$ cat config.mk
export PLATFORM = ihp-sg13g2
export DESIGN_NAME = spi_cmd_decoder_flat
export DESIGN_NICKNAME = d
export VERILOG_FILES = /design/src/rtl/draw_pkg.sv /design/src/rtl/spi_cmd_decoder_if.sv /design/src/rtl/spi_byte_rx.sv /design/src/rtl/spi_cmd_decoder.sv /design/src/flat_wrapper.sv
export SDC_FILE = /design/constraint.sdc
export NUM_CORES = 1
export LEC_CHECK = 0
export BUFFER_PORTS_ARGS = -buffer_cell sg13g2_buf_2
export CORE_UTILIZATION = 30
export DETAILED_ROUTE_END_ITERATION = 12
export SLEW_MARGIN = 15
export SYNTH_ARGS = -nofsm -noshare
export SYNTH_HDL_FRONTEND = slang
export SYNTH_SLANG_ARGS = --single-unit
$ cat constraint.sdc
create_clock -name clk -period 2 [get_ports clk]
set_clock_uncertainty 0.15 [all_clocks]
set_input_delay 0.2 -clock clk [delete_from_list [all_inputs] [get_ports clk]]
set_output_delay 0.2 -clock clk [all_outputs]
set_load 0.02 [all_outputs]
$ cat src/rtl/draw_pkg.sv
// Shared types and constants for the SPI drawing-command path into the pixel store.
package draw_pkg;

  localparam int unsigned SCREEN_W  = 640;
  localparam int unsigned SCREEN_H  = 480;
  localparam int unsigned PKT_BYTES = 4;

  typedef struct packed {
    logic       brush;
    logic [2:0] color;
    logic [9:0] x;
    logic [9:0] y;
  } draw_cmd_t;

  typedef enum logic [2:0] {
    ST_IDLE,
    ST_B0,
    ST_B1,
    ST_B2,
    ST_B3,
    ST_CHECK
  } spi_state_t;

  function automatic logic [7:0] sat_inc(input logic [7:0] v);
    return (v == 8'hFF) ? v : v + 8'd1;
  endfunction

endpackage

$ cat src/rtl/spi_cmd_decoder_if.sv
// Valid/ready write-command port between the SPI decoder and the pixel store.
interface spi_cmd_decoder_if;
  logic       cmd_valid;
  logic       cmd_ready;
  logic       cmd_brush;
  logic [2:0] cmd_color;
  logic [9:0] cmd_x;
  logic [9:0] cmd_y;

  modport master (output cmd_valid, cmd_brush, cmd_color, cmd_x, cmd_y, input cmd_ready);
  modport slave  (input cmd_valid, cmd_brush, cmd_color, cmd_x, cmd_y, output cmd_ready);
endinterface

$ cat src/rtl/spi_byte_rx.sv
// SPI mode-0 byte engine oversampled in clk: synchronizers, edge detect, MSB-first
// shift-in of sdi and shift-out of the status byte on sdo.
module spi_byte_rx #(
  parameter int unsigned SYNC_STAGES = 2
) (
  input  logic       clk,
  input  logic       reset,
  input  logic       sck,
  input  logic       sdi,
  input  logic       cs_n,
  input  logic [7:0] status_byte,
  output logic       byte_done,
  output logic [7:0] rx_byte,
  output logic       cs_fall,
  output logic       cs_high,
  output logic       bit_busy,
  output logic       sdo
);

  // Each stage holds {sck, sdi, cs_n}; index SYNC_STAGES-1 is the oldest sample.
  logic [SYNC_STAGES-1:0][2:0] sync_q, sync_d;
  logic       sck_prev_q, sck_prev_d;
  logic       cs_prev_q, cs_prev_d;
  logic [7:0] shift_q, shift_d;
  logic [2:0] bit_cnt_q, bit_cnt_d;
  logic [7:0] tx_q, tx_d;
  logic       sck_s, sdi_s, cs_s;
  logic       sck_rise, sck_fall;

  assign sck_s    = sync_q[SYNC_STAGES-1][2];
  assign sdi_s    = sync_q[SYNC_STAGES-1][1];
  assign cs_s     = sync_q[SYNC_STAGES-1][0];
  assign sck_rise = sck_s & ~sck_prev_q;
  assign sck_fall = ~sck_s & sck_prev_q;
  assign cs_fall  = ~cs_s & cs_prev_q;
  assign cs_high  = cs_s;
  assign bit_busy = (bit_cnt_q != 3'd0);
  assign rx_byte  = {shift_q[6:0], sdi_s};
  assign byte_done = ~cs_s & sck_rise & (bit_cnt_q == 3'd7);
  assign sdo      = ~cs_s & tx_q[7];

  always_comb begin
    sync_d     = {sync_q[SYNC_STAGES-2:0], sck, sdi, cs_n};
    sck_prev_d = sck_s;
    cs_prev_d  = cs_s;
    shift_d    = shift_q;
    bit_cnt_d  = bit_cnt_q;
    tx_d       = tx_q;
    if (cs_s) begin
      shift_d   = '0;
      bit_cnt_d = '0;
    end else if (sck_rise) begin
      shift_d   = rx_byte;
      bit_cnt_d = bit_cnt_q + 3'd1;
    end
    // The falling edge after a completed byte reloads status so its MSB is
    // on sdo before the next byte's first rising edge.
    if (cs_fall) begin
      tx_d = status_byte;
    end else if (~cs_s && sck_fall) begin
      tx_d = (bit_cnt_q == 3'd0) ? status_byte : {tx_q[6:0], 1'b0};
    end
  end

  always_ff @(posedge clk or posedge reset) begin
    if (reset) begin
      sync_q     <= '0;
      sck_prev_q <= 1'b0;
      cs_prev_q  <= 1'b0;
      shift_q    <= '0;
      bit_cnt_q  <= '0;
      tx_q       <= '0;
    end else begin
      sync_q     <= sync_d;
      sck_prev_q <= sck_prev_d;
      cs_prev_q  <= cs_prev_d;
      shift_q    <= shift_d;
      bit_cnt_q  <= bit_cnt_d;
      tx_q       <= tx_d;
    end
  end

endmodule

$ cat src/rtl/spi_cmd_decoder.sv
// Assembles 4-byte SPI packets into drawing commands, range-checks them and hands
// them to the pixel store over valid/ready; drops are counted in err_count.
module spi_cmd_decoder
  import draw_pkg::*;
#(
  parameter int unsigned SYNC_STAGES = 2,
  parameter int unsigned X_LIMIT     = SCREEN_W,
  parameter int unsigned Y_LIMIT     = SCREEN_H
) (
  input  logic               clk,
  input  logic               reset,
  input  logic               sck,
  input  logic               sdi,
  input  logic               cs_n,
  output logic               sdo,
  spi_cmd_decoder_if.master  cmd,
  output logic [7:0]         err_count
);

  localparam logic [10:0] X_LIM = 11'(X_LIMIT);
  localparam logic [10:0] Y_LIM = 11'(Y_LIMIT);

  logic       byte_done, cs_fall, cs_high, bit_busy;
  logic [7:0] rx_byte, status_byte;

  spi_state_t state_q, state_d;
  draw_cmd_t  pkt_q, pkt_d, cmd_q, cmd_d;
  logic       valid_q, valid_d;
  logic [7:0] err_q, err_d;
  logic       ovf_seen_q, ovf_seen_d, range_seen_q, range_seen_d, abort_seen_q, abort_seen_d;
  logic       abort, range_bad, overflow;

  spi_byte_rx #(.SYNC_STAGES(SYNC_STAGES)) u_rx (
    .clk         (clk),
    .reset       (reset),
    .sck         (sck),
    .sdi         (sdi),
    .cs_n        (cs_n),
    .status_byte (status_byte),
    .byte_done   (byte_done),
    .rx_byte     (rx_byte),
    .cs_fall     (cs_fall),
    .cs_high     (cs_high),
    .bit_busy    (bit_busy),
    .sdo         (sdo)
  );

  assign status_byte = {valid_q, ovf_seen_q, range_seen_q, abort_seen_q, err_q[3:0]};

  always_comb begin
    state_d   = state_q;
    pkt_d     = pkt_q;
    cmd_d     = cmd_q;
    valid_d   = valid_q & ~cmd.cmd_ready;
    abort     = 1'b0;
    range_bad = 1'b0;
    overflow  = 1'b0;
    unique case (state_q)
      ST_IDLE: if (cs_fall) state_d = ST_B0;
      ST_B0, ST_B1, ST_B2, ST_B3: begin
        if (cs_high) begin
          state_d = ST_IDLE;
          abort   = (state_q != ST_B0) | bit_busy;
        end else if (byte_done) begin
          unique case (state_q)
            ST_B0: begin
              pkt_d.color  = rx_byte[7:5];
              pkt_d.brush  = rx_byte[4];
              pkt_d.x[9:8] = rx_byte[1:0];
              state_d      = ST_B1;
            end
            ST_B1: begin
              pkt_d.x[7:0] = rx_byte;
              state_d      = ST_B2;
            end
            ST_B2: begin
              pkt_d.y[9:8] = rx_byte[1:0];
              state_d      = ST_B3;
            end
            default: begin
              pkt_d.y[7:0] = rx_byte;
              state_d      = ST_CHECK;
            end
          endcase
        end
      end
      ST_CHECK: begin
        state_d = ST_B0;
        if (({1'b0, pkt_q.x} >= X_LIM) || ({1'b0, pkt_q.y} >= Y_LIM)) begin
          range_bad = 1'b1;
        end else if (valid_q && !cmd.cmd_ready) begin
          overflow = 1'b1;
        end else begin
          cmd_d   = pkt_q;
          valid_d = 1'b1;
        end
      end
      default: state_d = ST_IDLE;
    endcase

    err_d = (abort | range_bad | overflow) ? sat_inc(err_q) : err_q;
    // Sticky flags are reported in the frame-start status byte, then restart.
    ovf_seen_d   = (ovf_seen_q   & ~cs_fall) | overflow;
    range_seen_d = (range_seen_q & ~cs_fall) | range_bad;
    abort_seen_d = (abort_seen_q & ~cs_fall) | abort;
  end

  always_ff @(posedge clk or posedge reset) begin
    if (reset) begin
      state_q      <= ST_IDLE;
      pkt_q        <= '0;
      cmd_q        <= '0;
      valid_q      <= 1'b0;
      err_q        <= '0;
      ovf_seen_q   <= 1'b0;
      range_seen_q <= 1'b0;
      abort_seen_q <= 1'b0;
    end else begin
      state_q      <= state_d;
      pkt_q        <= pkt_d;
      cmd_q        <= cmd_d;
      valid_q      <= valid_d;
      err_q        <= err_d;
      ovf_seen_q   <= ovf_seen_d;
      range_seen_q <= range_seen_d;
      abort_seen_q <= abort_seen_d;
    end
  end

  assign cmd.cmd_valid = valid_q;
  assign cmd.cmd_brush = cmd_q.brush;
  assign cmd.cmd_color = cmd_q.color;
  assign cmd.cmd_x     = cmd_q.x;
  assign cmd.cmd_y     = cmd_q.y;
  assign err_count     = err_q;

endmodule

$ cat src/flat_wrapper.sv
// flat-port wrapper written by rule: the top's interface ports become plain ports
module spi_cmd_decoder_flat import draw_pkg::*;
#(
  parameter int unsigned SYNC_STAGES = 2,
  parameter int unsigned X_LIMIT     = SCREEN_W,
  parameter int unsigned Y_LIMIT     = SCREEN_H
)
  (clk, reset, sck, sdi, cs_n, sdo, err_count, cmd_cmd_valid, cmd_cmd_brush, cmd_cmd_color, cmd_cmd_x, cmd_cmd_y, cmd_cmd_ready);
  spi_cmd_decoder_if cmd_i ();
  input  logic clk;
  input  logic reset;
  input  logic sck;
  input  logic sdi;
  input  logic cs_n;
  output logic sdo;
  output logic [7:0] err_count;
  output wire logic [$bits(cmd_i.cmd_valid)-1:0] cmd_cmd_valid;
  output wire logic [$bits(cmd_i.cmd_brush)-1:0] cmd_cmd_brush;
  output wire logic [$bits(cmd_i.cmd_color)-1:0] cmd_cmd_color;
  output wire logic [$bits(cmd_i.cmd_x)-1:0] cmd_cmd_x;
  output wire logic [$bits(cmd_i.cmd_y)-1:0] cmd_cmd_y;
  input wire logic [$bits(cmd_i.cmd_ready)-1:0] cmd_cmd_ready;
  assign cmd_cmd_valid = cmd_i.cmd_valid;
  assign cmd_cmd_brush = cmd_i.cmd_brush;
  assign cmd_cmd_color = cmd_i.cmd_color;
  assign cmd_cmd_x = cmd_i.cmd_x;
  assign cmd_cmd_y = cmd_i.cmd_y;
  assign cmd_i.cmd_ready = cmd_cmd_ready;
  spi_cmd_decoder #(.SYNC_STAGES(SYNC_STAGES), .X_LIMIT(X_LIMIT), .Y_LIMIT(Y_LIMIT)) u_core (.clk(clk), .reset(reset), .sck(sck), .sdi(sdi), .cs_n(cs_n), .sdo(sdo), .cmd(cmd_i), .err_count(err_count));
endmodule
==> qor.yml, run 1 <==
sta:
  post-route-min-period_ns: 1.57
  drv_fanout: 1
  relSlewSlack_pct: 81.8
  fmax_ghz: 0.638
  maxSlewViolCount: 0
  setup_viol: 0
  rsz0062_at_grt: "no"
  fin_crit_sh_pct: 78.4
  tns_ns: 0
  tightest_slew_ns: 0.457
  finalHoldViolations: 0
job:
  drv_cap: 0
clock_tree:
  path_clk_slew_ns: 0.03
  htree_levels: 4
  cts_sinks: 89
  cts_buffers: 17
  clock_latency_ns: 0.29
  cts-root-buf: "buf_8"
  clock_path_buffers: 2
  cts_tree: "done"
floorplanning:
  die-width_microns: 185
  die_h_microns: 185
  ios: 40
  rows: 39
  die-area_sq_mm: 0.0341
  initial_utilization_pct: 30.5
  core_region_area_sq_mm: 0.0220
  nWellTaps: 0
synth:
  ys_ff_latch: 89
  synth_cell_types: 26
  syn_inst: 297
  syn_area_per_cell_sq_um: 22.6
  ys.flop_type: "dfrbpq_1"
  syn-cell-area_sq_mm: 0.00672
  ys_warn_count: 1
  synth_seq_area_share_pct: 64.9
  synth_nets: 303
setup_path:
  slowest_stage: "nor2b_1"
  path_max_fanout: 8
  path_buf_inv: 1
  ff2ff_path_depth: 6
  cp.depth: 6
  critPathRequiredTime_ns: 2.02
  path_delay_family: "simple AND/OR/NAND/NOR gates"
  crit_type: "reg -> reg"
  crit_arrival_ns: 1.59
  crit_top_cell: "nor2b_1"
  cp-end-kind: "register"
  cpPeakStageDelay_ns: 0.29
  path_cells: "nor2b_1, and2_1, nand2_1, nor2b_1, buf_4, mux2_1"
  startpoint_type: "register"
route:
  vias: 2317
  drc: 0
  drt-total-wl_microns: 10400
  vias_per_cell: 6.07
  ant_nets: 0
  routedWlPerCell_microns: 27.1
  dr.pass1.iters: 4
  drt_iter0_markers: 98
layout:
  multi_input_area_sq_mm: 0.00219
  drive_gt1_share_pct: 16.2
  antenna_cells: 0
  register_area_sq_mm: 0.00436
  fillerInstances: 1361
  nets: 383
  syn_to_final_growth_pct: 19.5
placement:
  gp_congestion: 0.461
  dp.final_hpwl_microns: 7660
  port_buffers: 39
run_status:
  status: "finished with violations"
  violations: "max-fanout violations"
global_routing:
  grt_pass1_vias: 2493
  grt-ovfl-total: 0
  track_usage_pct: 4.33
  grt_antenna_before_repair: 0
  grt_max_degree: 17
  grt_pass1_wl_microns: 16600
power:
  leakagePower_nw: 925
  vdd_drop_max_mv: 3.82
  finalPower_w: 0.00458
  p_per_area_mw_per_mm2: 570
min_path:
  holdPathStages: 0
  worstHoldPathType: "reg -> reg"
==> metrics by stage <==
stage                     area (sq um)  setup WS [ns]  hold WS (ns)  std cells  util [%]
after CTS                         8030          0.415        0.0135        382      36.5
final                             8030          0.432        0.0422        382      36.5
after floorplan                   6720          0.666        0.0336        297         -
after global routing              8030          0.289        0.0351        382      36.5
after global placement            7180          0.452        0.0351        354      32.6
after detailed placement          7180          0.422        0.0350        354      32.6
==> final cells by class <==
| class | count | share of cell area [%] |
|---|---|---|
| sequential | 89 | 54.3 |
| multi-input combinational | 190 | 27.3 |
| clock buffer | 17 | 9.33 |
| timing repair buffer | 72 | 8.15 |
| inverter | 7 | 0.497 |
| clock inverter | 7 | 0.474 |
==> state kept, by name, summed over array words and instances, names as in the netlist, 7 cells and up <==
signal and flops:
u_core.u_rx.shift_q 7, u_core.err_count 8, u_core.pkt_q 24, u_core.cmd.cmd_x 10
u_core.u_rx.tx_q 8, u_core.cmd.cmd_y 10
==> cells in the mapped netlist, types with 2 or more instances <==
master / count / area share (%)
or2_1: 2 / 0.27
o21ai_1: 6 / 0.81
buf_1: 5 / 0.54
and2_1: 3 / 0.40
a21oi_1: 31 / 4.2
nand4_1: 4 / 0.65
and3_1: 3 / 0.57
nor2_1: 18 / 1.9
xor2_1: 4 / 0.86
nand2b_1: 7 / 0.94
nand3_1: 6 / 0.81
buf_2: 3 / 0.40
nor2b_1: 13 / 1.8
a21o_1: 3 / 0.57
inv_1: 7 / 0.57
mux2_1: 49 / 13
xnor2_1: 4 / 0.86
nand2_1: 30 / 3.2
buf_8: 3 / 1.1
nand3b_1: 2 / 0.38
dfrbpq_1: 89 / 65
==> metal layers <==
| layer | up-vias | track usage, % | wire length, microns |
|---|---|---|---|
| Metal2 | 1040 | 10.8 | 5660 |
| Metal5 | - | 0 | 0 |
| Metal1 | 1254 | - | - |
| Metal3 | 23 | 6.84 | 4540 |
| Metal4 | 0 | 0.0395 | 165 |
==> report_power, final <==
part / internal [W] / switching [W] / total [W]
clock: 0.00121 / 0.000543 / 0.00175
sequential: 0.00253 / 0.0000563 / 0.00259
combinational: 0.000103 / 0.000135 / 0.000238
==> final timing paths <==
check                                       from                      end  slack, ns
setup / recovery               u_core.state_q[2]  u_core.cmd.cmd_color[2]       0.43
min in group asynchronous                  reset      u_core.cmd.cmd_y[9]       0.38
setup reg to reg               u_core.state_q[2]  u_core.cmd.cmd_color[2]       0.43
max in group asynchronous                  reset          u_core.pkt_q[5]       0.83
hold reg to reg            u_core.u_rx.sync_d[3]      u_core.u_rx.cs_high       0.04
hold / removal             u_core.u_rx.sync_d[3]      u_core.u_rx.cs_high       0.04
==> cell families (layout without fill, tap and decap cells) <==
kind of cell	count (synthesis)	in the layout	share of synthesized area, %
compound gates	41	41	5.78
mux	49	49	13.2
simple gates	92	92	11.8
xor+xnor	8	8	1.73
flops	89	89	64.9
buf+inv	18	103	2.56
==> cells in the final DEF (no fill, tap or decap), drive strengths merged, types with 2 or more instances in the layout <==
cell	netlist	final
inv	7	14
nand4	4	4
nand2	30	30
nand3	6	6
nor2	18	18
xnor2	4	4
buf	11	85
nand3b	2	2
a21o	3	3
xor2	4	4
a21oi	31	31
or2	2	2
nand2b	7	7
dfrbpq	89	89
nor3	2	2
o21ai	6	6
and2	3	3
mux2	49	49
and3	3	3
dlygate4sd3	0	4
nor2b	13	13
==> repair_timing <==
| action | CTS | global route |
|---|---|---|
| endpoints found under the hold margin | 5 | 0 |
| hold buffers | 4 | 0 |
| setup buffers | 0 | 0 |
| resized for setup | 0 | 0 |
==> worst reg2reg max path, stage by stage (launching register included) <==
cell,delay [ns]
dfrbpq_1,0.25
nor2b_1,0.15
and2_1,0.13
nand2_1,0.09
nor2b_1,0.29
buf_4,0.23
mux2_1,0.17
No activity file was read; power rests on OpenSTA's default activity.
==> inputs of run 2 (changes only) <==
--- a/config.mk
+++ b/config.mk
@@ -5,6 +5,7 @@
 export SDC_FILE = /design/constraint.sdc
 export NUM_CORES = 1
 export LEC_CHECK = 0
+export ABC_AREA = 1
 export BUFFER_PORTS_ARGS = -buffer_cell sg13g2_buf_2
 export CORE_UTILIZATION = 30
 export DETAILED_ROUTE_END_ITERATION = 12
==> constraint.sdc (replaced) <==
create_clock -name clk -period 1.3 [get_ports clk]
set_clock_uncertainty 0.15 [all_clocks]
set_input_delay 0.13 -clock clk [delete_from_list [all_inputs] [get_ports clk]]
set_output_delay 0.13 -clock clk [all_outputs]
set_load 0.02 [all_outputs]
==> qor.yml, run 2 <==
synth:
  synth-xor-area-share_pct: 1.07  # -0.66 points
  netlist.area_leader.share_pct: 64.2  # -0.67 points
  yosys.area_share.simple_pct: 15.8  # +4.0 points
  syn-cell-area_sq_mm: 0.00679  # +1.1%
  synth_comb_area_leader: "simple AND/OR/NAND/NOR gates"
  synth_cell_types: 25  # -3.8%
  post-synth-top-area-cell: "dfrbpq_1"
  syn_inst: 341  # +15%
  synthMuxAreaShare_pct: 6.14  # -7.1 points
  ys_ff_latch: 89  # unchanged
  synthTopCellsByArea: "dfrbpq_1 (64%), nand2_1 (6.4%), mux2_1 (6.1%), o21ai_1 (5.1%), nand3_1 (3.1%)"
  ys_warn_count: 1  # unchanged
  post-synth-top-count-cell: "dfrbpq_1"
  yosys-top-cells-count: "dfrbpq_1 (89), nand2_1 (60), o21ai_1 (38)"
  ys.flop_type: "dfrbpq_1"
  synth_nets: 347  # +15%
  syn_area_per_cell_sq_um: 19.9  # -12%
  synth_seq_area_share_pct: 64.2  # -0.67 points
  synth_compound_area_share_pct: 8.06  # +2.3 points
min_path:
  worstHoldPathType: "reg -> reg"
clock_tree:
  cts_buffers: 17  # unchanged
  path_clk_slew_ns: 0.03  # about the same
  cts-root-buf: "buf_8"
  clock_path_buffers: 2  # unchanged
  htree_levels: 4  # unchanged
  cts_tree: "done"
  cts_sinks: 89  # unchanged
  clock_latency_ns: 0.29  # about the same
floorplanning:
  die-area_sq_mm: 0.0344  # +0.86%
  rows: 39  # unchanged
  ios: 40  # unchanged
  initial_utilization_pct: 30.8  # +0.22 points
  die_h_microns: 185  # +0.43%
  die-width_microns: 185  # +0.43%
  nWellTaps: 0  # unchanged
  core_region_area_sq_mm: 0.0221  # +0.32%
route:
  ant_nets: 0  # unchanged
  drt-total-wl_microns: 11400  # +10%
  dr.pass1.iters: 4  # unchanged
  vias_per_cell: 5.84  # -3.7%
  drc: 0  # unchanged
  vias: 2751  # +19%
  routedWlPerCell_microns: 24.3  # -11%
  drt_iter0_markers: 125  # +28%
sta:
  whs_ns: 0.0413  # -0.000889 ns
  tightest_slew_ns: 0.210  # -0.247 ns
  setup_viol: 0  # unchanged
  fmax_ghz: 0.783  # +23%
  finalHoldViolations: 0  # unchanged
  fin_crit_sh_pct: 98.3  # +20 points
  tns_ns: 0  # unchanged
  post-route-min-period_ns: 1.28  # -0.290 ns
  relSlewSlack_pct: 91.6  # +9.8 points
  rsz0062_at_grt: "yes"
  drv_fanout: 1  # unchanged
  maxSlewViolCount: 0  # unchanged
placement:
  postPlaceCellArea_sq_mm: 0.00755  # +5.1%
  port_buffers: 39  # unchanged
  gp_congestion: 0.462  # +0.35%
  dp.final_hpwl_microns: 8530  # +11%
power:
  p_sw_w: 0.00150  # +100%
  p_sw_share_pct: 19.0  # +3.0 points
  p_per_area_mw_per_mm2: 906  # +59%
  comb_power_share_pct: 13.7  # +8.5 points
  clkPwrFrac_pct: 34.0  # -4.2 points
  p_int_w: 0.00637  # +66%
  finalPower_w: 0.00787  # +72%
  leakagePower_nw: 903  # -2.4%
  vdd_drop_max_mv: 11.4  # +200%
  seqPwrFrac_pct: 52.3  # -4.3 points
setup_path:
  critPathRequiredTime_ns: 1.30  # -0.72 ns
  cp-end-kind: "register"
  path_max_fanout: 8  # unchanged
  startpoint_type: "register"
  crit_type: "reg -> reg"
  crit_arrival_ns: 1.28  # -0.31 ns
layout:
  final_common_cell: "dfrbpq_1"
  final_cell_mix: "dfrbpq_1 (84), nand2_1 (56), buf_2 (50)"
  register_area_sq_mm: 0.00437  # +0.21%
  syn_to_final_growth_pct: 27.8
  nets: 472  # +23%
  largest_register_ffs: 24  # unchanged
  fillerInstances: 1322  # -2.9%
  drive_gt1_share_pct: 24.2  # +8.0 points
  final_area_sq_mm: 0.00868  # +8.0%
  regMostFlops: "u_core.pkt_q"
  antenna_cells: 0  # unchanged
  multi_input_area_sq_mm: 0.00216  # -1.6%
global_routing:
  grt-ovfl-total: 0  # unchanged
  grt_pass1_wl_microns: 18300  # +10%
  grt_pass1_vias: 2869  # +15%
  grt_max_degree: 17  # unchanged
  track_usage_pct: 4.72  # +0.39 points
  grt_antenna_before_repair: 0  # unchanged
run_status:
  status: "finished with violations"
  violations: "max-fanout violations"
job:
  drv_cap: 0  # unchanged
==> run 2: cell count changes after synthesis, sizes merged, moves of 6 or more <==
cell    previous run  this run
o21ai              6        38
a22oi              0         6
nand2             30        65
inv                7        27
nand3              6        23
nand2b             7         1
a21oi             31        11
mux2              49        23
==> run 2: metal layers <==
| metal | share of wire [%] | track usage [%] | routed length (microns) | up-vias |
|---|---|---|---|---|
| Metal3 | 45 | 7.52 | 5160 | 31 |
| Metal2 | 54 | 11.8 | 6120 | 1245 |
| Metal5 | 0 | 0 | 0 | - |
| Metal1 | - | - | - | 1475 |
| Metal4 | 1.2 | 0 | 139 | 0 |
==> run 2: repair_timing <==
action                     4_1_cts  5_1_grt
hold buffers                     4        0
pin swaps                        3       10
hold endpoints to repair         5        0
gates resized for setup          4       25
setup endpoints to repair       21       62
cloned                           0        0
setup buffers                    3       14
==> run 2: critical path, cell delays in order, from the launching register on <==
cell and delay [ns]:
dfrbpq_2 0.20, inv_4 0.03, nor2_2 0.08, inv_4 0.04, nor4_2 0.13, buf_2 0.13
buf_2 0.08, nand2_2 0.10, buf_8 0.12, o21ai_1 0.09
==> run 2: cell families (layout without fill, tap and decap cells) <==
group                     Yosys count  count (layout)
AOI/OAI and AO/OA                  58              58
xor gates and xnor gates            5               5
buffers and inverters              36             166
DFF                                89              89
muxes                              23              23
and+or+nand+nor                   130             130
==> run 2: worst paths after layout <==
| path | start | cells after the start | to | slack (ns) |
|---|---|---|---|---|
| max | u_core.u_rx.sck_prev_d | 9 | u_core.pkt_q[10] | 0.02 |
| min in group asynchronous | reset | 3 | u_core.pkt_q[23] | 0.08 |
| max in group asynchronous | reset | 4 | u_core.state_q[0] | 0.66 |
| min | u_core.u_rx.sync_d[3] | 0 | u_core.u_rx.cs_high | 0.04 |
| min reg2reg | u_core.u_rx.sync_d[3] | 0 | u_core.u_rx.cs_high | 0.04 |
| max reg2reg | u_core.u_rx.sck_prev_d | 9 | u_core.pkt_q[10] | 0.02 |
==> run 2: area by class of cell <==
type | instances | area share, %
clock buffer | 17 | 8.63
clock inverter | 7 | 0.439
inverter | 27 | 1.99
multi-input combinational | 216 | 24.8
sequential | 89 | 50.3
timing repair buffer | 115 | 13.8
==> run 2: power by group through the flow <==
stage / sequential (W) / combinational (W) / clock, W
4_1_cts: 0.00410 / 0.00102 / 0.00273
3_3_place_gp: 0.00412 / 0.000967 / 0
6_report: 0.00411 / 0.00108 / 0.00268
5_1_grt: 0.00412 / 0.00119 / 0.00284
3_5_place_dp: 0.00413 / 0.000999 / 0
2_1_floorplan: 0.00419 / 0.000572 / 0
==> run 2: through the flow <==
stage / instances / worst slack, ns / util [%]
CTS: 457 / 0.000523 / 38.3
finish: 471 / 0.0226 / 39.3
floorplan: 341 / 0.0109 / -
detailed placement: 426 / -0.00488 / 34.2
global route: 471 / -0.0503 / 39.3
global placement: 426 / 0.0514 / 34.2
==> inputs of run 3 (changes only) <==
--- a/config.mk
+++ b/config.mk
@@ -7,9 +7,11 @@
 export LEC_CHECK = 0
 export ABC_AREA = 1
 export BUFFER_PORTS_ARGS = -buffer_cell sg13g2_buf_2
-export CORE_UTILIZATION = 30
+export CORE_UTILIZATION = 52
 export DETAILED_ROUTE_END_ITERATION = 12
+export PLACE_DENSITY = 0.77
 export SLEW_MARGIN = 15
 export SYNTH_ARGS = -nofsm -noshare
 export SYNTH_HDL_FRONTEND = slang
+export SYNTH_HIERARCHICAL = 1
 export SYNTH_SLANG_ARGS = --single-unit
==> qor.yml, run 3 <==
floorplanning:
  ios: 40  # unchanged
  core_region_area_sq_mm: 0.0130  # -41%
  initial_utilization_pct: 53.1  # +22 points
  nWellTaps: 0  # unchanged
  die_h_microns: 150  # -19%
  die-width_microns: 150  # -19%
  rows: 30  # -23%
  die-area_sq_mm: 0.0226  # -34%
sta:
  post-route-min-period_ns: 1.24  # -0.0349 ns
  maxSlewViolCount: 0  # unchanged
  fmax_ghz: 0.805  # +2.8%
  fin_crit_sh_pct: 95.6  # -2.7 points
  finalHoldViolations: 0  # unchanged
  rsz0062_at_grt: "yes"
  setup_viol: 0  # unchanged
  relSlewSlack_pct: 88.2  # -3.4 points
  tns_ns: 0  # unchanged
  tightest_slew_ns: 0.295  # +0.0853 ns
  drv_fanout: 1  # unchanged
global_routing:
  gr-usage-metal2_pct: 17.4  # +5.6 points
  grt_pass1_vias: 2820  # -1.7%
  use_metal4_pct: 0  # unchanged
  track_usage_pct: 6.84  # +2.1 points
  busiest_layer: "Metal2"
  grt-ovfl-total: 0  # unchanged
  metal3_usage_pct: 10.7  # +3.2 points
  grt_antenna_before_repair: 0  # unchanged
  grt_pass1_wl_microns: 17400  # -4.9%
  grt_max_degree: 17  # unchanged
synth:
  synth_cell_types: 26  # +4.0%
  synth_seq_area_share_pct: 63.1  # -1.1 points
  syn_inst: 373  # +9.4%
  ys_ff_latch: 89  # unchanged
  ys_warn_count: 5  # +4
  post-synth-top-count-cell: "dfrbpq_1"
  synthTopCellsByArea: "dfrbpq_1 (63%), nand2_1 (8.2%), mux2_1 (6.0%), o21ai_1 (5.5%), nand3_1 (4.5%)"
  post-synth-top-area-cell: "dfrbpq_1"
  ys.flop_type: "dfrbpq_1"
  yosys-top-cells-count: "dfrbpq_1 (89), nand2_1 (78), inv_1 (47)"
  netlist.area_leader.share_pct: 63.1  # -1.1 points
  syn_area_per_cell_sq_um: 18.5  # -7.0%
  synth_nets: 379  # +9.2%
  syn-cell-area_sq_mm: 0.00691  # +1.8%
setup_path:
  path_max_fanout: 7  # -1
  startpoint_type: "register"
  critPathRequiredTime_ns: 1.37  # +0.07 ns
  crit_type: "reg -> reg"
  cp-end-kind: "register"
  crit_arrival_ns: 1.31  # +0.03 ns
route:
  drc: 0  # unchanged
  dr_wl_metal4_microns: 149  # +7.2%
  vias_per_cell: 5.55  # -5.0%
  vias: 2808  # +2.1%
  ant_nets: 0  # unchanged
  drt-total-wl_microns: 10800  # -5.7%
  routedWlPerCell_microns: 21.3  # -12%
  drt_iter0_markers: 118  # -5.6%
  dr_wl_metal3_microns: 4480  # -13%
  dr.pass1.iters: 4  # unchanged
  metal2_length_microns: 6150  # +0.36%
layout:
  syn_to_final_growth_pct: 22.0
  final_util_pct: 64.8  # +26 points
  antenna_cells: 0  # unchanged
  final_cell_mix: "dfrbpq_1 (80), nand2_1 (74), buf_1 (53), buf_2 (53), inv_1 (49)"
  fillerInstances: 605  # -54%
  largest_register_ffs: 24  # unchanged
  nets: 499  # +5.7%
  final_common_cell: "dfrbpq_1"
  drive_gt1_share_pct: 23.1  # -1.1 points
  regMostFlops: "u_core/pkt_q"
placement:
  port_buffers: 39  # unchanged
  dp.final_hpwl_microns: 7840  # -8.1%
  gp_congestion: 0.483  # +4.5%
min_path:
  worstHoldPathType: "reg -> reg"
clock_tree:
  cts_sinks: 89  # unchanged
  htree_levels: 4  # unchanged
  clock_path_buffers: 2  # unchanged
  cts_tree: "done"
  path_clk_slew_ns: 0.04  # about the same
  clock_latency_ns: 0.34  # +0.05 ns
  cts_buffers: 17  # unchanged
  cts-root-buf: "buf_4"
run_status:
  status: "finished with violations"
  violations: "max-fanout violations"
job:
  drv_cap: 0  # unchanged
power:
  vdd_drop_max_mv: 10.6  # -7.3%
  leakagePower_nw: 347  # -62%
  finalPower_w: 0.00729  # -7.3%
  p_per_area_mw_per_mm2: 865  # -4.6%
==> run 3: where the power goes <==
group | switching, W | total, W | internal [W]
Combinational | 0.000750 | 0.00136 | 0.000606
Clock | 0.000693 | 0.00171 | 0.00101
Sequential | 0.000117 | 0.00423 | 0.00411
Total | 0.00156 | 0.00729 | 0.00573
==> run 3: per-layer routing <==
metal | vias up | share of wire [%]
Metal4 | 0 | 1.4
Metal2 | 1237 | 57
Metal5 | - | 0
Metal3 | 36 | 42
Metal1 | 1535 | -
==> run 3: timing repair <==
action | CTS | global route
pin swaps | 0 | 14
endpoints found under the hold margin | 12 | 0
setup endpoints to repair | 1 | 59
cloned | 0 | 0
setup buffers | 0 | 19
hold buffers | 5 | 0
resized for setup | 1 | 28
==> run 3: path summary, 6_finish.rpt <==
| check | startpoint | endpoint | slack (ns) | depth (start not counted) |
|---|---|---|---|---|
| max | u_core/u_rx/bit_cnt_q[1] | u_core/err_count[1] | 0.06 | 11 |
| max in group asynchronous | reset | u_core/pkt_q[21] | 0.32 | 5 |
| min | u_core/u_rx/sync_d[5] | u_core/u_rx/sck_prev_d | 0.04 | 0 |
| max reg2reg | u_core/u_rx/bit_cnt_q[1] | u_core/err_count[1] | 0.06 | 11 |
| min reg2reg | u_core/u_rx/sync_d[5] | u_core/u_rx/sck_prev_d | 0.04 | 0 |
| min in group asynchronous | reset | u_core/pkt_q[2] | 0.31 | 3 |
==> run 3: kinds of logic after synthesis <==
kind of cell	count (synthesis)	share of synthesized area, %
AND/OR/NAND/NOR	152	18.4
flip-flops	89	63.1
buffers and inverters	58	5.43
AO/OA/AOI/OAI	47	6.22
XOR/XNOR	4	0.840
multiplexers	23	6.04
==> run 3: through the flow <==
step	worst slack, ns	std cells	hold WS [ns]	instance area [sq um]
after floorplan	-0.00540	373	0.0122	6950
after global placement	0.0603	450	0.0341	7610
after detailed placement	0.00880	450	0.0342	7610
after CTS	0.00741	487	0.0409	8180
after global routing	-0.0604	506	0.0494	8440
final	0.0575	506	0.0400	8440
==> run 3: worst max-delay path, cell delays in order, from the launching register on <==
cell      delay, ns
dfrbpq_2       0.20
nor2_2         0.08
nand2_2        0.06
inv_2          0.03
nand3_1        0.08
nand2_2        0.05
nor2_1         0.04
nor2_1         0.08
nand2_2        0.12
nand2_2        0.12
nand2_1        0.07
nand2_1        0.04
==> run 3: final cells by class <==
type                            instances  area [sq um]  area share, %
Inverter                               51           301           3.57
Multi-Input combinational cell        226          2220           26.3
Timing Repair Buffer                  108          1050           12.5
Sequential cell                        89          4380           51.9
Clock buffer                           25           450           5.33
Clock inverter                          7          38.1          0.452
